$ cat config.mk
export PLATFORM = asap7
export DESIGN_NAME = instr_fetch1_buf_flat
export DESIGN_NICKNAME = d
export VERILOG_FILES = /design/src/rtl/instr_fetch1_buf_pkg.sv /design/src/rtl/instr_fetch1_buf_if.sv /design/src/rtl/instr_fetch1_buf_skid_fifo.sv /design/src/rtl/instr_fetch1_buf.sv /design/src/flat_wrapper.sv
export SDC_FILE = /design/constraint.sdc
export NUM_CORES = 1
export LEC_CHECK = 0
export ABC_AREA = 1
export BUFFER_PORTS_ARGS = -buffer_cell BUFx2_ASAP7_75t_R
export CORE_UTILIZATION = 56
export CORNER = TC
export DETAILED_ROUTE_END_ITERATION = 10
export HOLD_SLACK_MARGIN = 15.0
export MAX_ROUTING_LAYER = M5
export PLACE_DENSITY = 0.82
export SLEW_MARGIN = 15
export SYNTH_ARGS = -nofsm -noshare
export SYNTH_HDL_FRONTEND = slang
export SYNTH_SLANG_ARGS = --single-unit
export TNS_END_PERCENT = 1
$ cat constraint.sdc
# times in ps, capacitances in fF
create_clock -name i_clk -period 307 [get_ports i_clk]
set_input_delay 92.1 -clock i_clk [delete_from_list [all_inputs] [get_ports i_clk]]
set_output_delay 92.1 -clock i_clk [all_outputs]
set_load 2 [all_outputs]
$ cat src/rtl/instr_fetch1_buf_pkg.sv
// Shared fetch-pipeline types: default fetch geometry, lane mask and the
// {pc, mask} record that Fetch1 queues for Fetch2.
package fetch_pkg;

   localparam int FETCH_WIDTH_DEF = 4;
   localparam int PC_W_DEF        = 32;

   typedef logic [PC_W_DEF-1:0]        program_counter_t;
   typedef logic [FETCH_WIDTH_DEF-1:0] fetch_mask_t;

   typedef struct packed {
      program_counter_t pc;
      fetch_mask_t      mask;
   } fetch1_entry_t;

   // Pointer width for a DEPTH-entry ring; a 1-entry ring still gets one bit.
   function automatic int ptr_w(input int depth);
      return (depth > 1) ? $clog2(depth) : 1;
   endfunction

endpackage

$ cat src/rtl/instr_fetch1_buf_if.sv
// Fetch1 bus bundle: PC generator handshake, ITLB/ITag read strobes and the
// Fetch2 valid/stall head. With FETCH1_PERF_EN defined it also carries the
// blocked-cycle perf counter.
interface instr_fetch1_buf_if #(
   parameter int FETCH_WIDTH = 4,
   parameter int PC_W        = 32
);
   logic                   i_flush;
   logic                   i_pc_valid;
   logic [PC_W-1:0]        i_pc;
   logic                   o_pc_ready;
   logic                   i_itlb_avail;
   logic                   o_itlb_read;
   logic                   i_icache_tag_avail;
   logic                   o_icache_tag_read;
   logic                   i_stall;
   logic                   o_valid;
   logic [PC_W-1:0]        o_pc;
   logic [FETCH_WIDTH-1:0] o_mask;
`ifdef FETCH1_PERF_EN
   logic [31:0]            o_blocked_cycles;
`endif

   // Fetch1 side.
   modport slave (
      input  i_flush, i_pc_valid, i_pc, i_itlb_avail, i_icache_tag_avail, i_stall,
      output o_pc_ready, o_itlb_read, o_icache_tag_read, o_valid, o_pc, o_mask
`ifdef FETCH1_PERF_EN
      , output o_blocked_cycles
`endif
   );

   // Surrounding pipeline side.
   modport master (
      output i_flush, i_pc_valid, i_pc, i_itlb_avail, i_icache_tag_avail, i_stall,
      input  o_pc_ready, o_itlb_read, o_icache_tag_read, o_valid, o_pc, o_mask
`ifdef FETCH1_PERF_EN
      , input o_blocked_cycles
`endif
   );

endinterface

$ cat src/rtl/instr_fetch1_buf_skid_fifo.sv
// fetch1_skid_fifo: DEPTH-entry in-order ring of issued fetch entries.
// Flush/reset zero the pointers and count; storage is cleared on reset only.
module fetch1_skid_fifo
   import fetch_pkg::*;
#(
   parameter int  DEPTH   = 2,
   parameter type entry_t = fetch1_entry_t
) (
   input  logic                       i_clk,
   input  logic                       i_rst_n,
   input  logic                       i_flush,
   input  logic                       i_push,
   input  logic                       i_pop,
   input  entry_t                     i_data,
   output entry_t                     o_head,
   output logic [$clog2(DEPTH+1)-1:0] o_count
);
   localparam int PW = ptr_w(DEPTH);
   localparam int CW = $clog2(DEPTH+1);

   entry_t          mem [DEPTH];
   logic [PW-1:0]   rd_ptr;
   logic [PW-1:0]   wr_ptr;
   logic [CW-1:0]   count;

   function automatic logic [PW-1:0] next_ptr(input logic [PW-1:0] p);
      return (p == PW'(DEPTH-1)) ? '0 : p + 1'b1;
   endfunction

   // Storage: cleared on reset so an empty head reads zero, else written at the tail.
   always_ff @(posedge i_clk) begin
      if (!i_rst_n) begin
         for (int i = 0; i < DEPTH; i++) mem[i] <= '0;
      end else if (i_push && !i_flush) begin
         mem[wr_ptr] <= i_data;
      end
   end

   // Pointers and occupancy; flush beats any push or pop in the same cycle.
   always_ff @(posedge i_clk) begin
      if (!i_rst_n || i_flush) begin
         rd_ptr <= '0;
         wr_ptr <= '0;
         count  <= '0;
      end else begin
         if (i_push) wr_ptr <= next_ptr(wr_ptr);
         if (i_pop)  rd_ptr <= next_ptr(rd_ptr);
         count <= count + CW'(i_push) - CW'(i_pop);
      end
   end

   assign o_head  = mem[rd_ptr];
   assign o_count = count;

endmodule

$ cat src/rtl/instr_fetch1_buf.sv
// instr_fetch1_buf: fetch stage 1. Issues ITLB/ITag reads for accepted PCs,
// builds the lane mask and queues {pc, mask} for Fetch2 in a skid FIFO.
// Optional feature macro: FETCH1_PERF_EN (adds o_blocked_cycles).
//
// Handshakes: a PC is taken only in a cycle where i_pc_valid and o_pc_ready
// are both 1 (o_pc_ready is combinational and equals the read strobes);
// an entry leaves toward Fetch2 only in a cycle where o_valid is 1 and
// i_stall is 0, and the head holds steady otherwise.
module instr_fetch1_buf
   import fetch_pkg::*;
#(
   parameter int FETCH_WIDTH = FETCH_WIDTH_DEF,
   parameter int DEPTH       = 2,
   parameter int PC_W        = PC_W_DEF
) (
   input logic               i_clk,
   input logic               i_rst_n,
   instr_fetch1_buf_if.slave bus
);
   localparam int CW = $clog2(DEPTH+1);
   localparam logic [CW-1:0] DEPTH_C = CW'(DEPTH);

   // Same layout as fetch1_entry_t, sized by this instance's parameters.
   typedef struct packed {
      logic [PC_W-1:0]        pc;
      logic [FETCH_WIDTH-1:0] mask;
   } entry_t;

   logic                   valid;
   logic                   drain;
   logic                   pop;
   logic                   space;
   logic                   issue;
   logic [CW-1:0]          count;
   logic [FETCH_WIDTH-1:0] push_mask;
   entry_t                 push_entry;
   entry_t                 head;

   assign valid = (count != '0);
   assign drain = valid & ~bus.i_stall;
   // A pop during flush is dropped along with the rest of the queue.
   assign pop   = drain & ~bus.i_flush;
   // Full is fine when the head leaves this same cycle.
   assign space = (count < DEPTH_C) | drain;
   assign issue = bus.i_pc_valid & bus.i_itlb_avail & bus.i_icache_tag_avail
                & space & ~bus.i_flush & i_rst_n;

   if (FETCH_WIDTH > 1) begin : g_mask
      localparam int OW = $clog2(FETCH_WIDTH);
      logic [OW-1:0] off;
      assign off = bus.i_pc[OW+1:2];
      // Lanes at or after the PC's slot in the aligned block are live.
      always_comb begin
         push_mask = '0;
         for (int k = 0; k < FETCH_WIDTH; k++) push_mask[k] = (k >= int'(off));
      end
   end else begin : g_mask1
      assign push_mask = 1'b1;
   end

   assign push_entry.pc   = bus.i_pc;
   assign push_entry.mask = push_mask;

   fetch1_skid_fifo #(
      .DEPTH   (DEPTH),
      .entry_t (entry_t)
   ) u_fifo (
      .i_clk   (i_clk),
      .i_rst_n (i_rst_n),
      .i_flush (bus.i_flush),
      .i_push  (issue),
      .i_pop   (pop),
      .i_data  (push_entry),
      .o_head  (head),
      .o_count (count)
   );

   assign bus.o_pc_ready        = issue;
   assign bus.o_itlb_read       = issue;
   assign bus.o_icache_tag_read = issue;
   assign bus.o_valid           = valid;
   assign bus.o_pc              = head.pc;
   assign bus.o_mask            = head.mask;

`ifdef FETCH1_PERF_EN
   logic [31:0] blocked_q;

   // Saturating count of offered-but-not-taken cycles; only reset clears it.
   always_ff @(posedge i_clk) begin
      if (!i_rst_n) begin
         blocked_q <= '0;
      end else if (bus.i_pc_valid && !issue && !bus.i_flush && (blocked_q != 32'hFFFF_FFFF)) begin
         blocked_q <= blocked_q + 32'd1;
      end
   end

   assign bus.o_blocked_cycles = blocked_q;
`endif

endmodule

$ cat src/flat_wrapper.sv
// flat-port wrapper written by rule: the top's interface ports become plain ports
module instr_fetch1_buf_flat import fetch_pkg::*;
#(
   parameter int FETCH_WIDTH = FETCH_WIDTH_DEF,
   parameter int DEPTH       = 2,
   parameter int PC_W        = PC_W_DEF
)
  (i_clk, i_rst_n, bus_i_flush, bus_i_pc_valid, bus_i_pc, bus_i_itlb_avail, bus_i_icache_tag_avail, bus_i_stall, bus_o_pc_ready, bus_o_itlb_read, bus_o_icache_tag_read, bus_o_valid, bus_o_pc, bus_o_mask);
  instr_fetch1_buf_if #(.FETCH_WIDTH(FETCH_WIDTH), .PC_W(PC_W)) bus_i ();
  input logic i_clk;
  input logic i_rst_n;
  input wire logic [$bits(bus_i.i_flush)-1:0] bus_i_flush;
  input wire logic [$bits(bus_i.i_pc_valid)-1:0] bus_i_pc_valid;
  input wire logic [$bits(bus_i.i_pc)-1:0] bus_i_pc;
  input wire logic [$bits(bus_i.i_itlb_avail)-1:0] bus_i_itlb_avail;
  input wire logic [$bits(bus_i.i_icache_tag_avail)-1:0] bus_i_icache_tag_avail;
  input wire logic [$bits(bus_i.i_stall)-1:0] bus_i_stall;
  output wire logic [$bits(bus_i.o_pc_ready)-1:0] bus_o_pc_ready;
  output wire logic [$bits(bus_i.o_itlb_read)-1:0] bus_o_itlb_read;
  output wire logic [$bits(bus_i.o_icache_tag_read)-1:0] bus_o_icache_tag_read;
  output wire logic [$bits(bus_i.o_valid)-1:0] bus_o_valid;
  output wire logic [$bits(bus_i.o_pc)-1:0] bus_o_pc;
  output wire logic [$bits(bus_i.o_mask)-1:0] bus_o_mask;
  assign bus_i.i_flush = bus_i_flush;
  assign bus_i.i_pc_valid = bus_i_pc_valid;
  assign bus_i.i_pc = bus_i_pc;
  assign bus_i.i_itlb_avail = bus_i_itlb_avail;
  assign bus_i.i_icache_tag_avail = bus_i_icache_tag_avail;
  assign bus_i.i_stall = bus_i_stall;
  assign bus_o_pc_ready = bus_i.o_pc_ready;
  assign bus_o_itlb_read = bus_i.o_itlb_read;
  assign bus_o_icache_tag_read = bus_i.o_icache_tag_read;
  assign bus_o_valid = bus_i.o_valid;
  assign bus_o_pc = bus_i.o_pc;
  assign bus_o_mask = bus_i.o_mask;
  instr_fetch1_buf #(.FETCH_WIDTH(FETCH_WIDTH), .DEPTH(DEPTH), .PC_W(PC_W)) u_core (.i_clk(i_clk), .i_rst_n(i_rst_n), .bus(bus_i));
endmodule
## After elaboration in Yosys (flattened, before gate mapping)

Memory sizes are Yosys's and may differ from the RTL's. A register that Yosys moved wholly into a read port is not among the register bits.
Index checks and enable logic that the tools add are counted.

- Flip-flop bits (word level): 4
- Bits in latches: 0
- RAM bits: 72
- Bits in read-only memories: 0
- Bits of input ports: 39
- Output and inout port bits: 40
- Logic and storage cells: 39
- Memories kept: 1

Memory list:

| name | words | width | read ports | clocked after memory_dff | write ports | RTL line | text |
|---|---|---|---|---|---|---|---|
| u_core.u_fifo.mem | 2 | 36 | 1 | 1 | 2 | instr_fetch1_buf_skid_fifo.sv:21 | `entry_t mem [DEPTH];` |

- Add/sub/neg operators: 4
- Multiply operators: 0
- Div/mod/pow operators: 0
- Magnitude comparators: 4
- Equality and inequality tests: 0
- Shifts and indexed selects: 0
- Muxes and demuxes: 11
- Bitwise logic cells: 10
- Reductions and logical operators: 6

Operators by type and width:

| cell | count |
|---|---|
| 36-bit two-way mux | 1 |
| 36-bit OR reduction | 1 |
| 1-bit two-way mux | 10 |
| 1-bit bitwise AND | 7 |
| 1-bit by 2-bit >= comparator with 1-bit output, first input constant | 2 |
| 1-bit adder, second input constant | 2 |
| 2-bit by 1-bit adder with 2-bit output | 1 |
| 2-bit >= comparator, first input constant | 1 |
| 1-bit zero test | 2 |
| 2-bit less-than comparator, second input constant | 1 |
| 1-bit inverter | 2 |
| 2-bit nonzero test | 1 |
| 2-bit by 1-bit subtractor with 2-bit output | 1 |
| 1-bit logical AND | 1 |
| 1-bit logical OR | 1 |
| 1-bit OR | 1 |

## Longest topological paths before layout

Gate-level depths: netlist of the first run.

- Depth after elaboration: 12
- Gate-level depth with buffers: 8
- Gate-level depth less buffers: 6

## Hierarchy

A second synthesis of the first run with hierarchy kept.

- Cell total of the unflattened synthesis: 441
- Area, all modules: 56.614 µm²

Modules (own cells, without submodules):

| module | instances | cells each | area each (µm²) | sequential area each (µm²) |
|---|---|---|---|---|
| fetch1_skid_fifo | 1 | 425 | 55.098 | 22.453 |
| instr_fetch1_buf | 1 | 16 | 1.516 | 0.000 |

## Least setup slack after synthesis of the first run

Ideal clock, no wire load.

- Path type: input -> output
- Start: input i_rst_n
- End: output bus_o_itlb_read
- Arrival time: 217.4 ps
- Required time: 214.9 ps
- Slack: -2.5 ps
- Cell stages on the path: 6
- Buffers on the path: 2
- Path through: BUFx6f > INVx3 > NOR2x2 > NAND2x2 > NOR2x1 > BUFx2

- Longest elaborated chain between the ends: 1

Ends and longest elaborated chain:

| item | RTL line | text |
|---|---|---|
| from (decl) | flat_wrapper.sv:11 | `input logic i_rst_n;` |
| 1-bit bitwise AND | instr_fetch1_buf.sv:46 | `& space & ~bus.i_flush & i_rst_n;` |
| to (decl) | flat_wrapper.sv:19 | `output wire logic [$bits(bus_i.o_itlb_read)-1:0] bus_o_itlb_read;` |

No other way between the ends.

==> results of run 1 <==
## synthesized netlist by cell type, drive strengths merged
| cell type | n |
|---|---|
| OR2 | 1 |
| OAI21 | 71 |
| AND3 | 1 |
| NOR3 | 3 |
| NOR2 | 42 |
| DFFHQN | 77 |
| NAND3 | 6 |
| OA21 | 2 |
| AO21 | 37 |
| INV | 47 |
| AND2 | 2 |
| BUF | 23 |
| AOI21 | 4 |
| NAND2 | 81 |
## area by class of cell
cell class | count | share of cell area
Clock inverter | 2 | 0.002994
Clock buffer | 14 | 0.03040
Sequential cell | 77 | 0.3549
Multi-Input combinational cell | 250 | 0.4035
Inverter | 47 | 0.03293
Tap cell | 70 | 0.03224
Timing Repair Buffer | 103 | 0.1430
## sequential cells by signal (all words and copies together), names as in the netlist, named ones only
signal / flops
u_core.u_fifo.rd_ptr: 1
u_core.u_fifo.mem: 72
u_core.u_fifo.o_count: 2
u_core.u_fifo.wr_ptr: 1
## layer usage
metal | routed length (um) | part of all wire | global-route usage
M7 | 0 | 0 | -
M6 | 0 | 0 | -
M5 | 41 | 0.046 | 0.03195
M4 | 80 | 0.090 | 0.02881
M3 | 409 | 0.46 | 0.1613
M2 | 358 | 0.40 | 0.1934
## metrics by stage
step | total power, mW | util
6_report | 0.5762 | 0.6931
5_1_grt | 0.5901 | 0.6931
4_1_cts | 0.5777 | 0.6873
3_5_place_dp | 0.3618 | 0.6599
3_3_place_gp | 0.3615 | 0.6599
2_1_floorplan | 0.3421 | -
## worst paths after layout
path | slack [ps] | cells after the start | from | to
setup reg to reg | 59 | 5 | u_core.u_fifo.wr_ptr | u_core.u_fifo.mem[1][18]
hold / removal | 43 | 3 | i_rst_n | u_core.u_fifo.mem[1][3]
setup / recovery | -27 | 5 | register | bus_o_pc[7]
hold reg to reg | 50 | 1 | u_core.u_fifo.mem[0][24] | u_core.u_fifo.mem[0][24]
## repair_timing
item                                    4_1_cts  5_1_grt
endpoints found under the setup margin       36       39
resized for setup                             1       15
cloned                                        2        0
setup buffers                                 2        1
pin swaps                                     0        2
## power groups by stage
stage	registers (mW)	logic, mW	clock network [mW]
after detailed placement	0.315	0.0466	0
after global placement	0.315	0.0463	0
after global routing	0.301	0.0492	0.239
after CTS	0.301	0.0468	0.230
final	0.301	0.0468	0.228
after floorplan	0.315	0.0271	0
## kinds of logic after synthesis
| logic type | synth area share |
|---|---|
| buf+inv | 0.08945 |
| flops | 0.4265 |
| compound gates | 0.2315 |
| simple gates | 0.2526 |
## worst register-to-register path, stage delays in order, from the launching register on
cell,delay (ps)
DFFHQNx1,83
INVx1,40
NAND3x2,30
NAND2x2,23
BUFx6f,33
OAI21x1,21
==> results.json, run 1 <==
{
  "grt-ovfl-total": 0,
  "grt_max_degree": 16,
  "placed_cell_area_um2": 60.27,
  "grt_pass1_wl_mm": 1.518,
  "maxSlewHeadroom": 0.8025,
  "grt_pass1_vias": 3442,
  "cts_sinks": 77,
  "track_usage": 0.1103,
  "gp_congestion": 0.5647,
  "violations": "negative setup slack",
  "cp-end-kind": "output pin",
  "regArea_um2": 22.47,
  "numCtsBuffers": 9,
  "fin_ws_ps": -26.79,
  "routed_wirelength_um": 889,
  "startpoint_type": "register",
  "p_per_area_nw_per_um2": 9101,
  "syn_area_per_cell_um2": 0.1326,
  "swShare": 0.2400,
  "setup_violations": 36,
  "ys_seq_area_frac": 0.4265,
  "syn-num-nets": 436,
  "drtIter0Drc": 53,
  "dieArea_um2": 136.8,
  "drv_cap": 0,
  "htreeDepth": 3,
  "slew_viol_final": 0,
  "cpPeakStageDelay_ps": 63,
  "vias": 3439,
  "worstPathArrival_ps": 242,
  "hold_class": "in -> reg",
  "min_period_over_period": 1.087,
  "cp_num_buf_inv": 3,
  "status": "complete, but fails checks",
  "die_h_um": 11.70,
  "timing.hold.ws_ps": 42.60,
  "synth_top_area_share": 0.4265,
  "rows": 35,
  "cp.required_ps": 215,
  "dr.pass1.iters": 2,
  "pwr-share-clk": 0.396,
  "max_freq_ghz": 2.996,
  "holdBufCountCts": 0,
  "path_clk_slew_ps": 40,
  "post_drt_wl_per_cell_um": 1.579,
  "synth_cell_types": 20,
  "cts_tree": "done",
  "final_cell_mix": "NAND2x1 (77), BUFx2 (77), DFFHQNx1 (76)",
  "syn_to_final_growth_pct": 20.24,
  "synth_area_leader_cell": "DFFHQNx1",
  "p_int_uw": 437.8,
  "layout_min_cycle_time_ps": 333.8,
  "initial_core_util": 0.5764,
  "ys_seq_elements": 77,
  "dieWidth_um": 11.70,
  "tightest_slew_ps": 63.21,
  "drive_above_1_share": 0.2759,
  "io_buffers": 78,
  "fillers": 497,
  "yosysWarnings": 1,
  "critical-path-top-delay-family": "buffers and inverters",
  "viasPerCell": 6.108,
  "root_buffer": "BUFx2",
  "dp_cells": 542,
  "place_ws_ps": 8.814,
  "crit_type": "reg -> out",
  "cp_slowest_cell": "DFFHQNx2",
  "p_leak_nw": 64.65,
  "cts_buffer_depth": 2,
  "p_sw_uw": 138.3,
  "pwr-share-seq": 0.523,
  "antenna_cells": 0,
  "finClkSkew_ps": 6.157,
  "rsz0062_at_grt": "yes",
  "multi_input_area_um2": 25.54,
  "cpMostUsedCell": "BUFx6f",
  "irDropWorstVdd_mv": 3.848,
  "clkLatencyLatePin_ps": 65,
  "drc": 0,
  "ant_nets": 0,
  "synth_cells": 397,
  "io_pins": 79,
  "synthTopCellsByArea": "DFFHQNx1 (43%), OAI21x1 (16%), NAND2x1 (13%), NOR2x1 (6.6%), AO21x1 (6.1%)",
  "fin_area_um2": 63.31,
  "tns_ps": -839.1,
  "path_cells": "BUFx6f -> BUFx6f -> NOR2x1 -> AO21x1 -> BUFx2",
  "final_nets": 527,
  "fin_cells": 563,
  "hold_viol": 0,
  "dp_hpwl_um": 674.3,
  "netlist_area_um2": 52.65,
  "core_um2": 91.34,
  "worstPathMaxFanout": 9,
  "pwr-share-comb": 0.081
}
Note: power is estimated with default switching activity, not from simulation.
==> run 2, diff against run 1 <==
Settings changed: CORE_ASPECT_RATIO set to 1.2, SKIP_CTS_REPAIR_TIMING set to 1.
==> results.json, run 2 (synthesized netlist as in run 1, its figures left out) <==
{
  "final_nets": 519,
  "worstReg2RegEnd": "u_core.u_fifo.mem[1][18]",
  "tightest_slew_ps": 84.55,
  "cpPeakStageDelay_ps": 84,
  "rows": 39,
  "hold_viol": 0,
  "grt_pass1_vias": 3270,
  "cts_tree": "done",
  "core_um2": 92.69,
  "status": "complete, but fails checks",
  "fin_cells": 562,
  "cp_slowest_cell": "DFFHQNx2",
  "slew_viol_final": 0,
  "path_cells": "BUFx10 -> AO21x1 -> BUFx2",
  "io_buffers": 78,
  "path_clk_slew_ps": 38,
  "cp_num_buf_inv": 2,
  "routed_wirelength_um": 882,
  "worstPathArrival_ps": 249,
  "cts_sinks": 77,
  "r2r_start": "u_core.u_fifo.wr_ptr",
  "hold_class": "in -> reg",
  "startpoint_type": "register",
  "setup_violations": 36,
  "multi_input_area_um2": 25.54,
  "violations": "negative setup slack",
  "die_h_um": 12.62,
  "largest_reg_flops": 72,
  "antenna_cells": 0,
  "grt_max_degree": 61,
  "max_freq_ghz": 2.933,
  "drc": 0,
  "dieArea_um2": 137.0,
  "final_common_cell": "BUFx2",
  "min_period_over_period": 1.111,
  "path_depth": 3,
  "regArea_um2": 22.47,
  "rsz0062_at_grt": "yes",
  "hold_depth": 3,
  "drv_cap": 0,
  "r2r_slack_ps": 57,
  "cp.required_ps": 215,
  "regMostFlops": "u_core.u_fifo.mem",
  "ant_nets": 0,
  "fillers": 521,
  "worstPathMaxFanout": 30,
  "p_per_area_nw_per_um2": 8622,
  "final_cell_mix": "BUFx2 (88), NAND2x1 (77), DFFHQNx1 (76)",
  "tns_ps": -1027,
  "numCtsBuffers": 9,
  "p_leak_nw": 61.43,
  "clkLatencyLatePin_ps": 65,
  "dp_hpwl_um": 620.9,
  "critical-path-top-delay-family": "flip-flops",
  "power_uw": 535.8,
  "finClkSkew_ps": 5.173,
  "dp_cells": 545,
  "worstHoldStart": "bus_i_pc[19]",
  "drive_above_1_share": 0.2624,
  "rr_worst_depth": 5,
  "whs_endpoint": "u_core.u_fifo.mem[1][23]",
  "cts_buffer_depth": 2,
  "htreeDepth": 3,
  "fin_ws_ps": -33.93,
  "gp_congestion": 0.5297,
  "track_usage": 0.1028,
  "irDropWorstVdd_mv": 3.049,
  "dieWidth_um": 10.85,
  "layout_min_cycle_time_ps": 340.9,
  "dr.pass1.iters": 3,
  "root_buffer": "BUFx2",
  "vias": 3358,
  "post_drt_wl_per_cell_um": 1.569,
  "timing.hold.ws_ps": 44.49,
  "initial_core_util": 0.5680,
  "maxSlewHeadroom": 0.7358,
  "viasPerCell": 5.975,
  "grt-ovfl-total": 0,
  "cp-end-kind": "output pin",
  "crit_type": "reg -> out",
  "syn_to_final_growth_pct": 18.03,
  "drtIter0Drc": 45,
  "grt_pass1_wl_mm": 1.434,
  "io_pins": 79
}
-- run 2: routing by layer --
layer  routed length (um)  GRT usage  up-vias  part of all wire
M3                    426     0.1542      141              0.48
M5                     38    0.03009        0             0.043
M2                    360     0.1736     1758              0.41
M7                      0          -        -                 0
M6                      0          -        0                 0
M1                      -          -     1410                 -
M4                     57    0.02914       49             0.065
-- run 2: worst max-delay path by stage --
| stage | slack [ps] | end |
|---|---|---|
| 2_1_floorplan | 5 | bus_o_itlb_read |
| 3_3_place_gp | 13 | u_core.u_fifo.mem[1][0] |
| 3_5_place_dp | 9 | u_core.u_fifo.mem[1][0] |
| 4_1_cts | -37 | bus_o_pc[11] |
| 5_1_grt | -44 | bus_o_pc[1] |
| 6_report | -34 | bus_o_pc[1] |
-- run 2: layout make-up --
type / instances / share of cell area
flip-flops and latches: 77 / 0.3616
repair buffers: 95 / 0.1309
multi-input cells: 250 / 0.4111
well taps: 78 / 0.03660
inverters: 47 / 0.03355
clock buffers: 13 / 0.02393
clock inverters: 2 / 0.002346
-- run 2: where the power goes --
| part | internal, mW | total, mW | switching [mW] |
|---|---|---|---|
| combinational | 0.0183 | 0.0458 | 0.0274 |
| sequential | 0.299 | 0.302 | 0.00249 |
| clock | 0.0869 | 0.189 | 0.102 |
-- run 2: stage by stage --
stage,util,setup WS (ps),cell area [um^2]
6_report,0.6704,-33.93,62.14
2_1_floorplan,-,5.040,52.71
4_1_cts,0.6645,-36.71,61.59
3_5_place_dp,0.6468,9.172,59.95
5_1_grt,0.6704,-44.27,62.14
3_3_place_gp,0.6468,13.29,59.95
-- run 2: worst register-to-register path, stage delays in order (launching register included) --
cell	delay, ps
DFFHQNx1	83
INVx1	41
NAND3x2	38
NAND2x2	15
BUFx3	36
OAI21x1	22
==> run 3, diff against run 2 <==
Settings changed: ABC_AREA 1 to unset, CORE_UTILIZATION 56 to 57.
==> results.json, run 3 <==
{
  "root_buffer": "BUFx4",
  "path_clk_slew_ps": 25,
  "swShare": 0.2294,
  "fin_util": 0.6547,
  "p_per_area_nw_per_um2": 8842,
  "grt-ovfl-total": 0,
  "syn-num-nets": 517,
  "ys_seq_elements": 77,
  "p_int_uw": 461.3,
  "cts_tree": "done",
  "pwr-share-seq": 0.506,
  "regArea_um2": 22.48,
  "synth_top_area_share": 0.3733,
  "ys_seq_area_frac": 0.3733,
  "regMostFlops": "u_core.u_fifo.mem",
  "worstReg2RegEnd": "u_core.u_fifo.mem[0][33]",
  "pwr-share-clk": 0.399,
  "viasPerCell": 6.888,
  "io_pins": 79,
  "rows": 41,
  "tns_ps": -870.9,
  "track_usage": 0.1203,
  "rr_worst_depth": 5,
  "dr.pass1.iters": 3,
  "cts_sinks": 77,
  "gp_congestion": 0.5418,
  "startpoint_type": "register",
  "routed_wirelength_mm": 1.111,
  "setup_violations": 39,
  "hold_class": "reg -> reg",
  "final_nets": 575,
  "hold_viol": 0,
  "cp.required_ps": 215,
  "largest_reg_flops": 72,
  "grt_pass1_vias": 4156,
  "whs_endpoint": "u_core.u_fifo.mem[0][3]",
  "yosysMostFrequentCell": "DFFHQNx1",
  "final_cell_mix": "BUFx2 (76), DFFHQNx1 (75), AND4x1 (69)",
  "async_flop_share": 0,
  "core_um2": 103.4,
  "clkLatencyLatePin_ps": 64,
  "crit_type": "reg -> out",
  "violations": "negative setup slack",
  "syn_to_final_growth_pct": 12.58,
  "io_buffers": 78,
  "synth_area_leader_cell": "DFFHQNx1",
  "place_ws_ps": 10.71,
  "hold_depth": 1,
  "cts_buffer_depth": 2,
  "post_drt_wl_per_cell_um": 1.783,
  "max_freq_ghz": 2.969,
  "r2r_slack_ps": 55,
  "worstPathArrival_ps": 245,
  "fillers": 572,
  "drtIter0Drc": 53,
  "grt_pass1_wl_mm": 1.812,
  "vias": 4291,
  "pwr-share-comb": 0.095,
  "worstPathMaxFanout": 44,
  "cp-end-kind": "output pin",
  "slew_viol_final": 0,
  "syn_area_per_cell_um2": 0.1258,
  "initial_core_util": 0.5816,
  "tightest_slew_ps": 103.3,
  "yosys_most_used_dff": "DFFHQNx1",
  "yosysWarnings": 1,
  "min_period_over_period": 1.097,
  "dp_hpwl_um": 718.4,
  "timing.hold.ws_ps": 55.05,
  "finClkSkew_ps": 3.950,
  "numCtsBuffers": 9,
  "placed_cell_area_um2": 65.20,
  "status": "complete, but fails checks",
  "r2r_start": "u_core.u_fifo.o_count[1]",
  "drc": 0,
  "drv_cap": 0,
  "dieWidth_um": 11.38,
  "p_leak_nw": 73.90,
  "netlist_area_um2": 60.14,
  "fin_ws_ps": -29.86,
  "antenna_cells": 0,
  "p_sw_uw": 137.3,
  "synth_cell_types": 26,
  "ant_nets": 0,
  "die_h_um": 13.25,
  "grt_max_degree": 45,
  "fin_area_um2": 67.71,
  "irDropWorstVdd_mv": 3.169,
  "htreeDepth": 3,
  "final_common_cell": "BUFx2",
  "drive_above_1_share": 0.4972,
  "synth.top_cells.by_count": "DFFHQNx1 (77), AND4x1 (69), AO21x2 (67)",
  "multi_input_area_um2": 30.38,
  "worstHoldStart": "u_core.u_fifo.mem[0][3]",
  "layout_min_cycle_time_ps": 336.9,
  "rsz0062_at_grt": "yes",
  "maxSlewHeadroom": 0.6773,
  "dieArea_um2": 150.7,
  "synthTopCellsByArea": "DFFHQNx1 (37%), AND4x1 (12%), AO21x2 (11%), OA21x2 (6.3%), AND2x2 (6.0%)",
  "synth_cells": 478
}
==> run 3: layout make-up <==
class,count,share of cell area
well taps,82,0.03531
clock buffers,16,0.03295
multi-input cells,309,0.4488
repair buffers,97,0.1219
inverters,42,0.02907
flip-flops and latches,77,0.3320
==> run 3: how the worst max path moves through the flow <==
stage	from	endpoint	cells after the start
4_1_cts	register	bus_o_pc[5]	4
3_5_place_dp	bus_i_flush	bus_o_itlb_read	5
3_3_place_gp	bus_i_flush	bus_o_itlb_read	5
6_report	register	bus_o_pc[26]	4
5_1_grt	register	bus_o_pc[4]	4
2_1_floorplan	bus_i_flush	bus_o_itlb_read	6
==> run 3: layer usage <==
layer	wire, um	vias up	track usage
M3	561	247	0.1888
M2	413	2260	0.2054
M6	0	0	-
M1	-	1725	-
M4	97	59	0.02416
M5	39	0	0.03142
M7	0	-	-
==> run 3: critical path: stages, from the launching register on <==
cell and delay [ps]:
DFFHQNx2 72, BUFx12f 32, NAND2x1 20, OA21x2 23
BUFx2 20
==> run 3: power groups by stage <==
stage          combinational [mW]  clock [mW]  sequential [mW]
2_1_floorplan              0.0443           0            0.315
3_3_place_gp               0.0562           0            0.316
3_5_place_dp               0.0565           0            0.316
4_1_cts                    0.0566       0.239            0.303
5_1_grt                    0.0591       0.247            0.303
6_report                   0.0567       0.239            0.303
==> run 3: kinds of logic after synthesis <==
kind of cell           share of synthesized area
AO/OA/AOI/OAI                             0.1954
AND/OR/NAND/NOR                           0.3062
XOR/XNOR                                0.002667
flip-flops                                0.3733
buffers and inverters                     0.1224
==> run 3: per-stage QoR <==
step                      std cells  power (mW)
after floorplan                 478      0.3596
after global placement          607      0.3719
after detailed placement        607      0.3722
after CTS                       623      0.5987
after global routing            623      0.6092
final                           623      0.5987
